==> src/rtl/gold_pkg.sv <==
// Shared types and constants for the gold-bag interaction arbiter.
package gold_pkg;

  // Pixel coordinate width and the cell geometry derived from it.
  localparam int COORD_W   = 11;
  localparam int CELL_LOG2 = 5;
  localparam int CELL_W    = COORD_W - CELL_LOG2;

  // Gold mover state as reported back by the mover.
  typedef enum logic [3:0] {
    GOLD_REST    = 4'd0,
    GOLD_FALLING = 4'd1,
    GOLD_CRASHED = 4'd2,
    GOLD_EATEN   = 4'd3
  } gold_state_e;

  // Digger motion direction encodings.
  localparam logic [1:0] DIR_STOP  = 2'd0;
  localparam logic [1:0] DIR_RIGHT = 2'd1;
  localparam logic [1:0] DIR_LEFT  = 2'd2;
  localparam logic [1:0] DIR_VERT  = 2'd3;

  // One evaluation pass per frame.
  typedef enum logic [1:0] {
    S_IDLE,
    S_REQ,
    S_WAIT,
    S_EVAL
  } ctrl_state_e;

endpackage

==> src/rtl/gold_map_query.sv <==
// Dirt-map lookup of the cell directly below the gold bag. Issues a single
// read request (or skips it when the bag is above the playfield or on the
// floor row), waits a bounded number of cycles for the answer and reports
// the result with a one-cycle done strobe.
module gold_map_query
  import gold_pkg::*;
#(
  parameter int NUM_ROWS    = 10,
  parameter int MAP_TIMEOUT = 15
) (
  input  logic              clk,
  input  logic              resetN,
  input  logic              start,
  input  logic              y_neg,
  input  logic [CELL_W-1:0] cell_row,
  input  logic [CELL_W-1:0] cell_col,
  output logic              map_rd_req,
  output logic [CELL_W-1:0] map_rd_col,
  output logic [CELL_W-1:0] map_rd_row,
  input  logic              map_rd_valid,
  input  logic              map_rd_data,
  output logic              done,
  output logic              below_empty
);

  localparam int                CNT_W     = $clog2(MAP_TIMEOUT + 1);
  localparam logic [CNT_W-1:0]  CNT_LAST  = CNT_W'(MAP_TIMEOUT - 1);
  localparam logic [CELL_W-1:0] FLOOR_ROW = CELL_W'(NUM_ROWS - 1);

  logic             busy_q, busy_d;
  logic [CNT_W-1:0] cnt_q, cnt_d;
  logic             skip;

  // Request issue, response capture and timeout; valids seen while not busy are dropped.
  always_comb begin
    // NOTE: every signal assigned here gets a default first so no path leaves
    // it unassigned, which would otherwise infer a latch.
    skip        = y_neg || (cell_row >= FLOOR_ROW);
    busy_d      = busy_q;
    cnt_d       = cnt_q;
    done        = 1'b0;
    below_empty = 1'b0;
    map_rd_req  = 1'b0;
    map_rd_col  = '0;
    map_rd_row  = '0;

    if (busy_q) begin
      if (map_rd_valid) begin
        done        = 1'b1;
        below_empty = ~map_rd_data;
        busy_d      = 1'b0;
        cnt_d       = '0;
      end else if (cnt_q == CNT_LAST) begin
        // Map never answered: treat the cell as solid so the bag stays put.
        done   = 1'b1;
        busy_d = 1'b0;
        cnt_d  = '0;
      end else begin
        cnt_d = cnt_q + CNT_W'(1);
      end
    end else if (start) begin
      if (skip) begin
        done = 1'b1;
      end else begin
        map_rd_req = 1'b1;
        map_rd_col = cell_col;
        map_rd_row = cell_row + CELL_W'(1);
        busy_d     = 1'b1;
        cnt_d      = '0;
      end
    end
  end

  // Busy flag and wait counter.
  always_ff @(posedge clk or negedge resetN) begin
    // NOTE: async active-low reset puts every flop in a known state
    // immediately, even mid-query, so a stale request can never complete.
    if (!resetN) begin
      busy_q <= 1'b0;
      cnt_q  <= '0;
    end else begin
      // NOTE: sequential state uses non-blocking assignments so all flops
      // update together from pre-edge values.
      busy_q <= busy_d;
      cnt_q  <= cnt_d;
    end
  end

endmodule

==> src/rtl/gold_interaction_ctrl.sv <==
// Per-gold-bag interaction arbiter. Once per frame it snapshots digger
// contact, looks up the dirt cell below the bag and then, in a single
// evaluation cycle, drives the mover's push/fall/eaten inputs and the
// score and digger-kill events for game control.
module gold_interaction_ctrl
  import gold_pkg::*;
#(
  parameter int NUM_ROWS    = 10,
  parameter int MAP_TIMEOUT = 15
) (
  input  logic                      clk,
  input  logic                      resetN,
  input  logic                      startOfFrame,
  input  logic                      digger_gold_hit,
  input  logic [1:0]                digger_dir,
  input  logic signed [COORD_W-1:0] digger_topLeftX,
  input  logic signed [COORD_W-1:0] digger_topLeftY,
  input  logic signed [COORD_W-1:0] gold_topLeftX,
  input  logic signed [COORD_W-1:0] gold_topLeftY,
  input  logic [3:0]                gold_state,
  output logic                      map_rd_req,
  output logic [CELL_W-1:0]         map_rd_col,
  output logic [CELL_W-1:0]         map_rd_row,
  input  logic                      map_rd_valid,
  input  logic                      map_rd_data,
  output logic                      collision,
  output logic                      side,
  output logic                      can_fall,
  output logic                      been_eaten,
  output logic                      score_pulse,
  output logic                      digger_killed
);

  ctrl_state_e state_q, state_d;

  logic hit_latch_q, hit_latch_d;
  logic hit_frame_q, hit_frame_d;
  logic pending_q, pending_d;
  logic pending_hit_q, pending_hit_d;
  logic below_empty_q, below_empty_d;
  logic can_fall_q, can_fall_d;
  logic side_q, side_d;
  logic been_eaten_q, been_eaten_d;

  logic q_start;
  logic q_done;
  logic q_below;
  logic side_now;
  logic digger_below;

  // Digger right of the bag means it pushes from the right; a digger lower
  // on screen than a falling bag is underneath it.
  assign side_now     = digger_topLeftX > gold_topLeftX;
  assign digger_below = digger_topLeftY > gold_topLeftY;
  assign q_start      = (state_q == S_REQ);

  gold_map_query #(
    .NUM_ROWS    (NUM_ROWS),
    .MAP_TIMEOUT (MAP_TIMEOUT)
  ) u_map_query (
    .clk          (clk),
    .resetN       (resetN),
    .start        (q_start),
    .y_neg        (gold_topLeftY[COORD_W-1]),
    .cell_row     (gold_topLeftY[COORD_W-1:CELL_LOG2]),
    .cell_col     (gold_topLeftX[COORD_W-1:CELL_LOG2]),
    .map_rd_req   (map_rd_req),
    .map_rd_col   (map_rd_col),
    .map_rd_row   (map_rd_row),
    .map_rd_valid (map_rd_valid),
    .map_rd_data  (map_rd_data),
    .done         (q_done),
    .below_empty  (q_below)
  );

  // Hit latch, pending-frame bookkeeping, next state and evaluation outputs.
  always_comb begin
    state_d       = state_q;
    hit_frame_d   = hit_frame_q;
    pending_d     = pending_q;
    pending_hit_d = pending_hit_q;
    below_empty_d = below_empty_q;
    can_fall_d    = can_fall_q;
    side_d        = side_q;
    been_eaten_d  = been_eaten_q;
    collision     = 1'b0;
    score_pulse   = 1'b0;
    digger_killed = 1'b0;

    // A hit in the frame-start cycle belongs to the frame that is starting.
    hit_latch_d = startOfFrame ? digger_gold_hit : (hit_latch_q | digger_gold_hit);

    // A frame start while busy is remembered (only one) with its contact snapshot.
    if (startOfFrame && (state_q != S_IDLE)) begin
      pending_d     = 1'b1;
      pending_hit_d = pending_hit_q | hit_latch_q;
    end

    unique case (state_q)
      S_IDLE: begin
        if (startOfFrame || pending_q) begin
          hit_frame_d   = (startOfFrame & hit_latch_q) | (pending_q & pending_hit_q);
          pending_d     = 1'b0;
          pending_hit_d = 1'b0;
          state_d       = S_REQ;
        end
      end
      S_REQ: begin
        if (q_done) begin
          below_empty_d = q_below;
          state_d       = S_EVAL;
        end else begin
          state_d = S_WAIT;
        end
      end
      S_WAIT: begin
        if (q_done) begin
          below_empty_d = q_below;
          state_d       = S_EVAL;
        end
      end
      S_EVAL: begin
        side_d  = side_now;
        state_d = S_IDLE;
        case (gold_state)
          GOLD_REST: begin
            can_fall_d = below_empty_q;
            collision  = hit_frame_q &&
                         (((digger_dir == DIR_RIGHT) && !side_now) ||
                          ((digger_dir == DIR_LEFT)  &&  side_now));
          end
          GOLD_FALLING: begin
            can_fall_d    = below_empty_q;
            digger_killed = hit_frame_q && digger_below;
          end
          GOLD_CRASHED: begin
            can_fall_d = 1'b0;
            if (hit_frame_q && !been_eaten_q) begin
              been_eaten_d = 1'b1;
              score_pulse  = 1'b1;
            end
          end
          default: begin
            can_fall_d = 1'b0;
          end
        endcase
      end
      default: state_d = S_IDLE;
    endcase
  end

  // Level outputs show the new value already in the evaluation cycle and hold after.
  assign can_fall   = can_fall_d;
  assign side       = side_d;
  assign been_eaten = been_eaten_d;

  // State and bookkeeping registers.
  always_ff @(posedge clk or negedge resetN) begin
    if (!resetN) begin
      state_q       <= S_IDLE;
      hit_latch_q   <= 1'b0;
      hit_frame_q   <= 1'b0;
      pending_q     <= 1'b0;
      pending_hit_q <= 1'b0;
      below_empty_q <= 1'b0;
      can_fall_q    <= 1'b0;
      side_q        <= 1'b0;
      been_eaten_q  <= 1'b0;
    end else begin
      state_q       <= state_d;
      hit_latch_q   <= hit_latch_d;
      hit_frame_q   <= hit_frame_d;
      pending_q     <= pending_d;
      pending_hit_q <= pending_hit_d;
      below_empty_q <= below_empty_d;
      can_fall_q    <= can_fall_d;
      side_q        <= side_d;
      been_eaten_q  <= been_eaten_d;
    end
  end

endmodule

==> config.mk <==
export PLATFORM = ihp-sg13g2
export DESIGN_NAME = gold_interaction_ctrl
export DESIGN_NICKNAME = d
export VERILOG_FILES = /design/src/rtl/gold_pkg.sv /design/src/rtl/gold_map_query.sv /design/src/rtl/gold_interaction_ctrl.sv
export SDC_FILE = /design/constraint.sdc
export NUM_CORES = 1
export LEC_CHECK = 0
export BUFFER_PORTS_ARGS = -buffer_cell sg13g2_buf_2
export CAP_MARGIN = 20
export CORE_MARGIN = 20
export CORE_UTILIZATION = 35
export CTS_CLUSTER_DIAMETER = 200
export CTS_CLUSTER_SIZE = 6
export DETAILED_ROUTE_END_ITERATION = 8
export GPL_TIMING_DRIVEN = 0
export PLACE_DENSITY = 0.66
export SYNTH_ARGS = -nofsm -noshare
export SYNTH_HDL_FRONTEND = slang
export SYNTH_SLANG_ARGS = --single-unit
==> constraint.sdc <==
create_clock -name clk -period 1.82 [get_ports clk]
set_input_delay 0.455 -clock clk [delete_from_list [all_inputs] [get_ports clk]]
set_output_delay 0.455 -clock clk [all_outputs]
set_load 0.01 [all_outputs]
=== After elaboration in Yosys (flattened, before gate mapping) ===
Index checks and enable logic that the tools add are counted.

* Reduce and logical (&&, ||, !) cells: 21
* Mux-type cells: 48
* Bitwise operators: 6
* Magnitude comparators: 3
* Equal/unequal tests: 11
* Shift operators: 0
* Div/mod/pow operators: 0
* Add/sub/neg operators: 2
* Multiply operators: 0

{| class="wikitable"
|+ Operators by type and width
! kind !! count
|-
| 2-to-1 mux 6 bit || 6
|-
| 2-to-1 mux 1 bit || 34
|-
| greater-than comparator 11 bit || 2
|-
| 2-to-1 mux 4 bit || 5
|-
| case mux 2 bit (4 select lines) || 1
|-
| AND reduction 2 bit || 4
|-
| adder 6 x 1 -> 6 bit, second input constant || 1
|-
| == test 2 bit, second input constant || 3
|-
| greater-or-equal comparator 6 x 4 -> 1 bit, second input constant || 1
|-
| logical AND 1 bit || 6
|-
| adder 4 x 1 -> 4 bit, second input constant || 1
|-
| == test 2 x 1 -> 1 bit, second input constant || 2
|-
| == test 4 x 1 -> 1 bit, second input constant || 1
|-
| == test 4 x 2 -> 1 bit, second input constant || 1
|-
| == test 4 bit, second input constant || 1
|-
| zero test 4 bit || 1
|-
| 2-to-1 mux 2 bit || 2
|-
| != test 2 bit, second input constant || 2
|-
| nonzero test 2 bit || 2
|-
| OR reduction 2 bit || 2
|-
| logical OR 1 bit || 3
|-
| OR 1 bit || 3
|-
| AND 1 bit || 2
|-
| zero test 1 bit || 2
|-
| 3 further kinds || 3
|}

* Input bits: 56
* Latch bits: 0
* Memories kept: 0
* Memory bits (writable): 0
* Logic and storage cells: 102
* Bits in read-only memories: 0
* Register bits: 15

=== Depth between registers and ports, before layout ===
Gate-level depths: netlist of run 1.

* Depth in word-level cells: 7
* Mapped depth: 7

=== By module ===
Synthesis of run 1 repeated with hierarchy kept, for this count alone.

* Cells, all modules: 194
* Area, all modules: 2482.0 sq um

{| class="wikitable"
|+ By module, submodules not included
! module !! cells each !! instances !! area each (sq um) !! seq. area each (sq um)
|-
| gold_interaction_ctrl || 133 || 1 || 1700.0 || 489.9
|-
| gold_map_query || 61 || 1 || 782.0 || 244.9
|}

=== Worst setup path before layout of run 1 ===
OpenSTA, ideal clock, no wires.

* Path type: in2out
* Start: input gold_topLeftX[5]
* End: output collision
* Buffers on the path: 0
* Path slack: 65 ps
* Arrival: 1300 ps
* Stages on the path: 7
* Cells stage by stage: xor2_1 nor4_2 and4_1 o21ai_1 o21ai_1 mux2_1 nor3_2

* Word-level cells in the longest chain between the ends: 7
* Elaborated cells between the ends (all ways): 8
* Those cells by class: order compare: 1; mux: 2; reduce/logical: 5

{| class="wikitable"
|+ RTL lines
! element !! RTL line !! RTL
|-
| from (decl) || gold_interaction_ctrl.sv:18 || <nowiki>input logic signed [COORD_W-1:0] gold_topLeftX,</nowiki>
|-
| greater-than comparator 11 bit (*) || gold_interaction_ctrl.sv:53 || <nowiki>assign side_now = digger_topLeftX > gold_topLeftX;</nowiki>
|-
| zero test 1 bit || gold_interaction_ctrl.sv:129 || <nowiki>(((digger_dir == DIR_RIGHT) && !side_now) ||</nowiki>
|-
| logical AND 1 bit || gold_interaction_ctrl.sv:129 ||
|-
| logical OR 1 bit (*) || gold_interaction_ctrl.sv:129 ||
|-
| logical AND 1 bit (*) || gold_interaction_ctrl.sv:128 || <nowiki>collision = hit_frame_q &&</nowiki>
|-
| 2-to-1 mux 1 bit (*) || gold_interaction_ctrl.sv:125 || <nowiki>case (gold_state)</nowiki>
|-
| 2-to-1 mux 1 bit (*) || gold_interaction_ctrl.sv:99 || <nowiki>unique case (state_q)</nowiki>
|-
| to (decl) || gold_interaction_ctrl.sv:26 || <nowiki>output logic collision,</nowiki>
|}

Every way passes the cells marked *; elsewhere a longest branch is shown, timed or not.

=== Worst setup path after layout of run 1 ===
* Start: input gold_topLeftX[4]
* End: output collision

The elaborated chain is that of the path after synthesis.

==> reports/results.txt, run 1 <==
The run finished, with violations left. The final reports fail on setup timing. Ranked by instance count, the synthesized netlist is headed by sg13g2_nand2b_1, sg13g2_inv_1, sg13g2_o21ai_1. STA classifies the critical path startpoint as an input port. The clock drives 15 sinks.

The startpoint identified for the worst register-to-register timing path is u_map_query.busy_q. In this run, post-CTS hold repair placed 0 buffers. Setup repair after global routing could not meet its margin everywhere. The worst path uses 107% of the clock period. The most critical setup path has its startpoint at gold_topLeftX[4]. Of all nets on the critical path, the largest fanout is 3. Setup violations remaining at the end of the flow were counted as 2. For the starting density of the core, the log shows 37.0%. The largest clock skew in the final design came out at 0.00371 ns.

The synthesized netlist contains 27 unique library cells. For this run, the total global-route usage over all layers was measured as 5.42%. The actual transition at the worst max-transition pin works out to 0.220 ns. The run gives 413 as the number of fill cells. The core area is 6590 µm², and the die span in x is 124 µm.

Max-cap violations in this run came to 0. Routability-driven placement finished with a final weighted congestion of 0.585. Across the VDD grid, the largest voltage drop is 3.61 mV. The die covers 15300 µm². The smallest setup slack after layout is -0.122 ns. In this run the deepest clock path goes through 2 buffers. The min-delay analysis places its worst path in the category flop to flop.

After synthesis, flip-flops and latches occupy 30.1% of the total area. 0 antenna diodes ended up in the layout. Data on the critical path is required at its endpoint by 1.36 ns.

Buffers inserted during clock tree synthesis total 5. Dominant register cell in the synthesized netlist: sg13g2_dfrbpq_1. For the placement-stage worst setup slack, the log shows -0.188 ns.

The tools report the maximum number of pins on one net before global-route repair as 9. The clock slew seen by the registers of the worst setup and hold paths is 0.04 ns. The start-to-end type of the worst setup path is input port to output pin. Each instance of the synthesized netlist takes up on average 12.7 µm².

The aggregate global routing overflow was 0. The area growth from synthesis to layout is 39.6%. The critical path ends at collision. Wire segments on Metal3 add up to 2.90 mm in the final route. In the synthesized netlist, the number of instances is 192. After the first detailed-routing iteration, the DRC count stood at 50.

The total wirelength of the detailed-routed design was 6.19 mm; the I/O pin count was 75. The number of antenna-violating nets in the routed design was 0; the final net count was 337. The first global-routing pass estimated 9.24 mm of wire. Across the placement rows, the number of tap cells is 0. For this block, wires on Metal2 add up to 3.26 mm. In this run the number of H-tree levels came out at 2. The logs give 1492 for the number of global-route vias before repair and 0 for the number of failing hold endpoints at the final stage.

Register bit count reported by yosys: 15. From bottom edge to top edge, the die measures 124 µm. The smallest clock period supported by the final layout is computed as 1.94 ns. In the post-synthesis netlist, the cell with the most instances is sg13g2_nand2b_1. The count of buffers added on input and output ports is 72. The cell taking the most area after synthesis is sg13g2_dfrbpq_1.

Metal4 routed wirelength: 33 µm. Final-report max-slew violation count: 0. TritonCTS built the clock tree. The post-route netlist has 31.4% of its cells at a drive strength greater than 1. The depth of the most critical reg-to-reg path works out to 5. Dividing the detail-routed wire length by the instance count gives 22.1 µm.

Headroom to the max-slew limit came out at 91.2%. The synthesized area is 2440 µm², and the leakage power summed over all cells is 217 nW. The worst setup path is captured at an output pin. Sorting the synthesized cells by area gives the leading types as sg13g2_dfrbpq_1, sg13g2_nand2b_1, sg13g2_o21ai_1. The top-area cell type share of the netlist area is 30.1%, and the total negative setup slack is -0.195 ns. The first TritonRoute pass finished after 4 iterations. The critical register-to-register path endpoint is below_empty_q. Number of antenna violations at the first check in global routing: 0. The tools report the root cell of the clock tree as sg13g2_buf_4.

Once detailed placement completed, the half-perimeter wirelength came to 5.10 mm. Summing over every cut layer, the via total after detailed routing is 1484. For this run, design rule violations remaining after detail routing come to 0. In this run the power density over the cells is 344 nW/µm².

The source-to-sink clock delay at the later pin of the worst-skew pair was 0.18 ns; the number of max-fanout violations in the final report was 0. The logs give 1 for the total number of yosys warnings and 0.00117 W for the overall power after layout. The floorplan has 21 rows. Timing would allow up to 515 MHz. In the routed layout, each cell is associated on average with a via count of 5.30.

Setup slack on the worst reg-to-reg path comes out at 0.85 ns. For the worst setup path, the data arrival time is 1.49 ns.
## state kept, by name (all words and copies together) (netlist names)
register and count:
been_eaten_q 1, below_empty_q 1, can_fall_q 1, hit_frame_q 1
hit_latch_q 1, pending_hit_q 1, pending_q 1, side_q 1
state_q 2, u_map_query.busy_q 1, u_map_query.cnt_q 4
## worst min-delay path by stage
stage                         end  cells past startpoint     startpoint
floorplan           pending_hit_q                      2  pending_hit_q
global placement    pending_hit_q                      2  pending_hit_q
detailed placement         side_q                      2         side_q
CTS                 pending_hit_q                      2  pending_hit_q
global route        pending_hit_q                      2  pending_hit_q
finish              pending_hit_q                      2  pending_hit_q
## layout by cell type (no fill, tap or decap), drive strengths merged, types with 6 or more instances in the layout
| cell type | n |
|---|---|
| xor2 | 6 |
| nand4 | 9 |
| and2 | 6 |
| dfrbpq | 15 |
| o21ai | 20 |
| nand2 | 12 |
| nor2b | 10 |
| nand2b | 25 |
| buf | 88 |
| inv | 21 |
| a21oi | 8 |
| and4 | 6 |
| nor2 | 19 |
| xnor2 | 9 |
## per-layer routing
layer | share of wire, % | track usage, %
Metal4 | 0.53 | 0
Metal5 | 0 | 0
Metal3 | 47 | 9.20
Metal2 | 53 | 12.9
## cell type report
cell class	instances	area (µm²)	share of cell area, %
buffer	2	14.5	0.426
clock buffer	5	72.6	2.13
clock inverter	1	5.44	0.160
inverter	20	111	3.25
multi-input combinational	154	1590	46.7
sequential	15	735	21.6
tie	2	14.5	0.426
timing repair buffer	81	864	25.4
## kinds of logic after synthesis
family | Yosys count | synth area share [%]
AND/OR/NAND/NOR | 101 | 39.7
AO/OA/AOI/OAI | 37 | 15.2
buffers and inverters | 22 | 5.06
XOR/XNOR | 15 | 8.92
flip-flops | 15 | 30.1
multiplexers | 1 | 0.744
other | 1 | 0.297
## per-stage QoR
step	area [µm²]	util [%]	instances	hold WS, ns
floorplan	2450	-	193	0.263
global placement	3100	47.0	265	0.281
detailed placement	3120	47.3	267	0.286
CTS	3310	50.2	275	0.292
global route	3410	51.7	280	0.312
finish	3410	51.7	280	0.289
## worst max-delay path: stages
cell and delay [ns]:
sg13g2_buf_16 0.06, sg13g2_nor2b_2 0.08, sg13g2_nor4_2 0.19, sg13g2_and4_1 0.19, sg13g2_o21ai_1 0.06, sg13g2_o21ai_1 0.08, sg13g2_mux2_1 0.20, sg13g2_nor3_2 0.07
sg13g2_buf_2 0.10
## power breakdown
part	switching [W]	total [W]	internal [W]
logic	0.000154	0.000340	0.000186
registers	0.0000599	0.000651	0.000591
clock network	0.0000779	0.000180	0.000102
total	0.000292	0.00117	0.000879
## timing repair
action                     CTS  global route
hold endpoints to repair     0             0
gates resized for setup      8             6
setup endpoints to repair    6             7
pin swaps                    6             7
setup buffers                2             5
Power figures use the tool's default switching activity.
==> run 2: changes to the inputs <==
--- a/config.mk
+++ b/config.mk
@@ -5,15 +5,15 @@
 export SDC_FILE = /design/constraint.sdc
 export NUM_CORES = 1
 export LEC_CHECK = 0
-export BUFFER_PORTS_ARGS = -buffer_cell sg13g2_buf_2
 export CAP_MARGIN = 20
 export CORE_MARGIN = 20
 export CORE_UTILIZATION = 35
 export CTS_CLUSTER_DIAMETER = 200
 export CTS_CLUSTER_SIZE = 6
 export DETAILED_ROUTE_END_ITERATION = 8
+export DONT_BUFFER_PORTS = 1
 export GPL_TIMING_DRIVEN = 0
-export PLACE_DENSITY = 0.66
+export PLACE_DENSITY = 0.53
 export SYNTH_ARGS = -nofsm -noshare
 export SYNTH_HDL_FRONTEND = slang
 export SYNTH_SLANG_ARGS = --single-unit
==> reports/results.txt, run 2 (synthesis results as in run 1) <==
The flow ran to the end, but the final reports show violations. The checks that failed: setup timing. The hold-fix buffer count after cts was 0 (unchanged). Highest-delay cell along the critical path: sg13g2_mux2_1. Setup repair after global routing could not meet its margin everywhere.

The number of antenna repair diodes was 0 (unchanged). Combined global-route utilization of all metal layers: 5.07% (-0.35 points). The share of layout cells above drive strength 1 was 7.00% (-24 points); the fmax was 537 MHz (+4.2%). The routability congestion estimate from global placement came out at 0.587 (+0.34%).

The clock slew seen by the registers of the worst setup and hold paths came out at 0.03 ns (about the same). Start-to-end type of the worst setup path: input port to output pin. The logs give 0 (unchanged) for the DRC violations left and 0.00340 ns (-0.000310 ns) for the largest clock skew in the final design. The number of max-fanout violations in the final report was 0 (unchanged). Die height: 124 µm (unchanged). The smallest setup slack after layout is -0.0432 ns (+0.0789 ns). The source-to-sink clock delay at the later pin of the worst-skew pair came out at 0.18 ns (about the same). The core area is 6590 µm² (unchanged), and the number of global-route vias before repair is 1320 (-12%).

The library cell appearing most often on the critical path is sg13g2_o21ai_1. The detailed-router iteration count before antenna repair is 4 (unchanged), and the number of logic stages on the critical path including buffering is 7 (-2). Number of H-tree levels: 2 (unchanged). The run gives 262 nW (+21%) as the leakage power summed over all cells. The tree is rooted in a sg13g2_buf_4. Detailed-placement wirelength estimate: 4.87 mm (-4.6%). Leaving out fill and tap cells, the most frequent cells in the layout are sg13g2_nand2b_1, sg13g2_inv_1, sg13g2_o21ai_1, sg13g2_nor2_1, sg13g2_dfrbpq_1. The die span in x came out at 124 µm (unchanged). The number of maximum-capacitance constraint violations is 0 (unchanged), and the number of input and output port buffers inserted is 0 (-100%). The tools report the nature of the critical path endpoint as an output pin. The depth of the most critical reg-to-reg path is 5 (unchanged), and the number of antenna-violating nets in the routed design is 0 (unchanged).

Following the worst setup path forward leads to its endpoint at collision. Walking the worst path, the cells encountered are nor2b_2, nor4_2, and4_1, o21ai_1, o21ai_1, mux2_1, nor3_2. Post-route fraction of the period consumed by the critical path: 102% (-4.3 points). The run gives 0.79 ns (-0.06 ns) as the minimum setup slack among reg-to-reg paths.

For the number of violations reported at the end of detailed-routing iteration 0, the log shows 28 (-44%). The power density over the cells is 421 nW/µm² (+22%). The I/O pin count is 75 (unchanged), and the buffer and inverter count on the worst path is 0 (-2). The tools report the required time reported for the critical path endpoint as 1.36 ns (about the same). For the core occupancy in the finished layout, the log shows 38.6% (-13 points). The post-detailed-route via-to-cell ratio was 6.21 (+17%); the via total after detailed routing was 1241 (-16%).

The critical register-to-register path endpoint was been_eaten_q. The final-report max-slew violation count is 0 (unchanged), and the aggregate global routing overflow is 0 (unchanged). The tools report the number of buffers on the longest clock path as 2 (unchanged). The actual transition at the worst max-transition pin works out to 0.218 ns (-0.00197 ns). The library cell used most frequently in the layout, excluding fill and tap cells, is sg13g2_nand2b_1. The tools report the maximum ir drop on the vdd rail as 1.39 mV (-61%). Register containing the most flip-flops in the final layout: u_map_query.cnt_q. Number of flip-flops under the largest register name: 4 (unchanged).

For the starting density of the core, the log shows 37.0% (unchanged). Launching instance or port of the critical path: gold_topLeftX[4]. The maximum fanout along the worst path was 3 (unchanged).

The largest stage delay on the critical path came out at 0.21 ns (about the same). The logs give 0.00107 W (-8.6%) for the overall power after layout and 1.41 ns (-0.08 ns) for the data arrival time at the worst-slack endpoint. Overall die area: 15300 µm² (unchanged).

Class of the most critical hold timing path: flop to flop. The area growth from synthesis to final layout works out to 4.16%. Number of failing hold endpoints at the final stage: 0 (unchanged).

Number of sinks driven by the clock tree: 15 (unchanged). TritonCTS built the clock tree. The wire length per cell works out to 28.0 µm (+27%). Worst slew margin relative to its limit: 91.3% (about the same). The row count is 21 (unchanged). The maximum number of pins on one net before global-route repair was 16 (+7); the final net count was 257 (-24%). The total negative setup slack was -0.0432 ns (+0.152 ns); the total wirelength of the detailed-routed design was 5.60 mm (-9.5%). The number of well taps was 0 (unchanged). The kind of cell with the highest combined delay on the critical path is simple AND/OR/NAND/NOR gates. STA classifies the critical path startpoint as an input port. The clock period minus worst slack is 1.86 ns (-0.0789 ns).

The wire length of the first global-routing pass is 8.63 mm (-6.6%), and the number of antenna violations at the first check in global routing is 0 (unchanged). Number of buffers inserted during clock tree synthesis: 5 (unchanged). The largest registers in the layout are u_map_query.cnt_q (4), state_q (2).

The worst register-to-register path begins at state_q[0]. The final setup violation count is 1 (-1).
[run 2: cell count changes in the layout (fill, tap and decap cells not counted), sizes merged]
cell | before | now
buf | 88 | 8
[run 2: through the flow]
step	area [µm²]	worst slack (ns)	instances	hold WS, ns
5_1_grt	2540	-0.111	200	0.305
6_report	2540	-0.0432	200	0.290
2_1_floorplan	2450	0.0655	193	0.263
4_1_cts	2540	-0.0613	200	0.292
3_5_place_dp	2450	-0.113	193	0.282
3_3_place_gp	2450	-0.0717	193	0.275
[run 2: worst min path at each step]
stage / slack, ns / depth (start not counted) / startpoint / to
floorplan: 0.26 / 2 / pending_hit_q / pending_hit_q
global placement: 0.27 / 2 / pending_hit_q / pending_hit_q
detailed placement: 0.28 / 2 / pending_hit_q / pending_hit_q
CTS: 0.29 / 2 / pending_hit_q / pending_hit_q
global route: 0.31 / 2 / pending_hit_q / pending_hit_q
finish: 0.29 / 2 / pending_hit_q / pending_hit_q
[run 2: what timing repair did]
| action | in CTS | in global routing |
|---|---|---|
| endpoints found under the setup margin | 2 | 6 |
| pin swaps | 3 | 2 |
| resized for setup | 1 | 2 |
| setup buffers | 1 | 0 |
[run 2: final cells by class]
type	count	area [µm²]
timing repair buffer	1	7.26
fill	427	4050
tie	2	14.5
clock inverter	1	5.44
multi-input combinational	154	1580
clock buffer	5	72.6
inverter	20	111
buffer	2	14.5
sequential	15	735
[run 2: worst min-delay path, delay by kind of cell, from the launching register on]
family | cells | cell delay (ns)
flip-flops | 1 | 0.18
AND/OR/NAND/NOR | 1 | 0.04
AO/OA/AOI/OAI | 1 | 0.04
[run 2: layer usage]
layer	routed length (µm)	GRT usage [%]
Metal5	0	0
Metal4	21	0
Metal3	2500	8.16
Metal2	3080	12.7
[run 2: report_power, final]
group	total [W]	switching, W	internal (W)
clock network	0.000180	0.0000774	0.000102
registers	0.000650	0.0000594	0.000591
logic	0.000240	0.000121	0.000119
total	0.00107	0.000258	0.000812
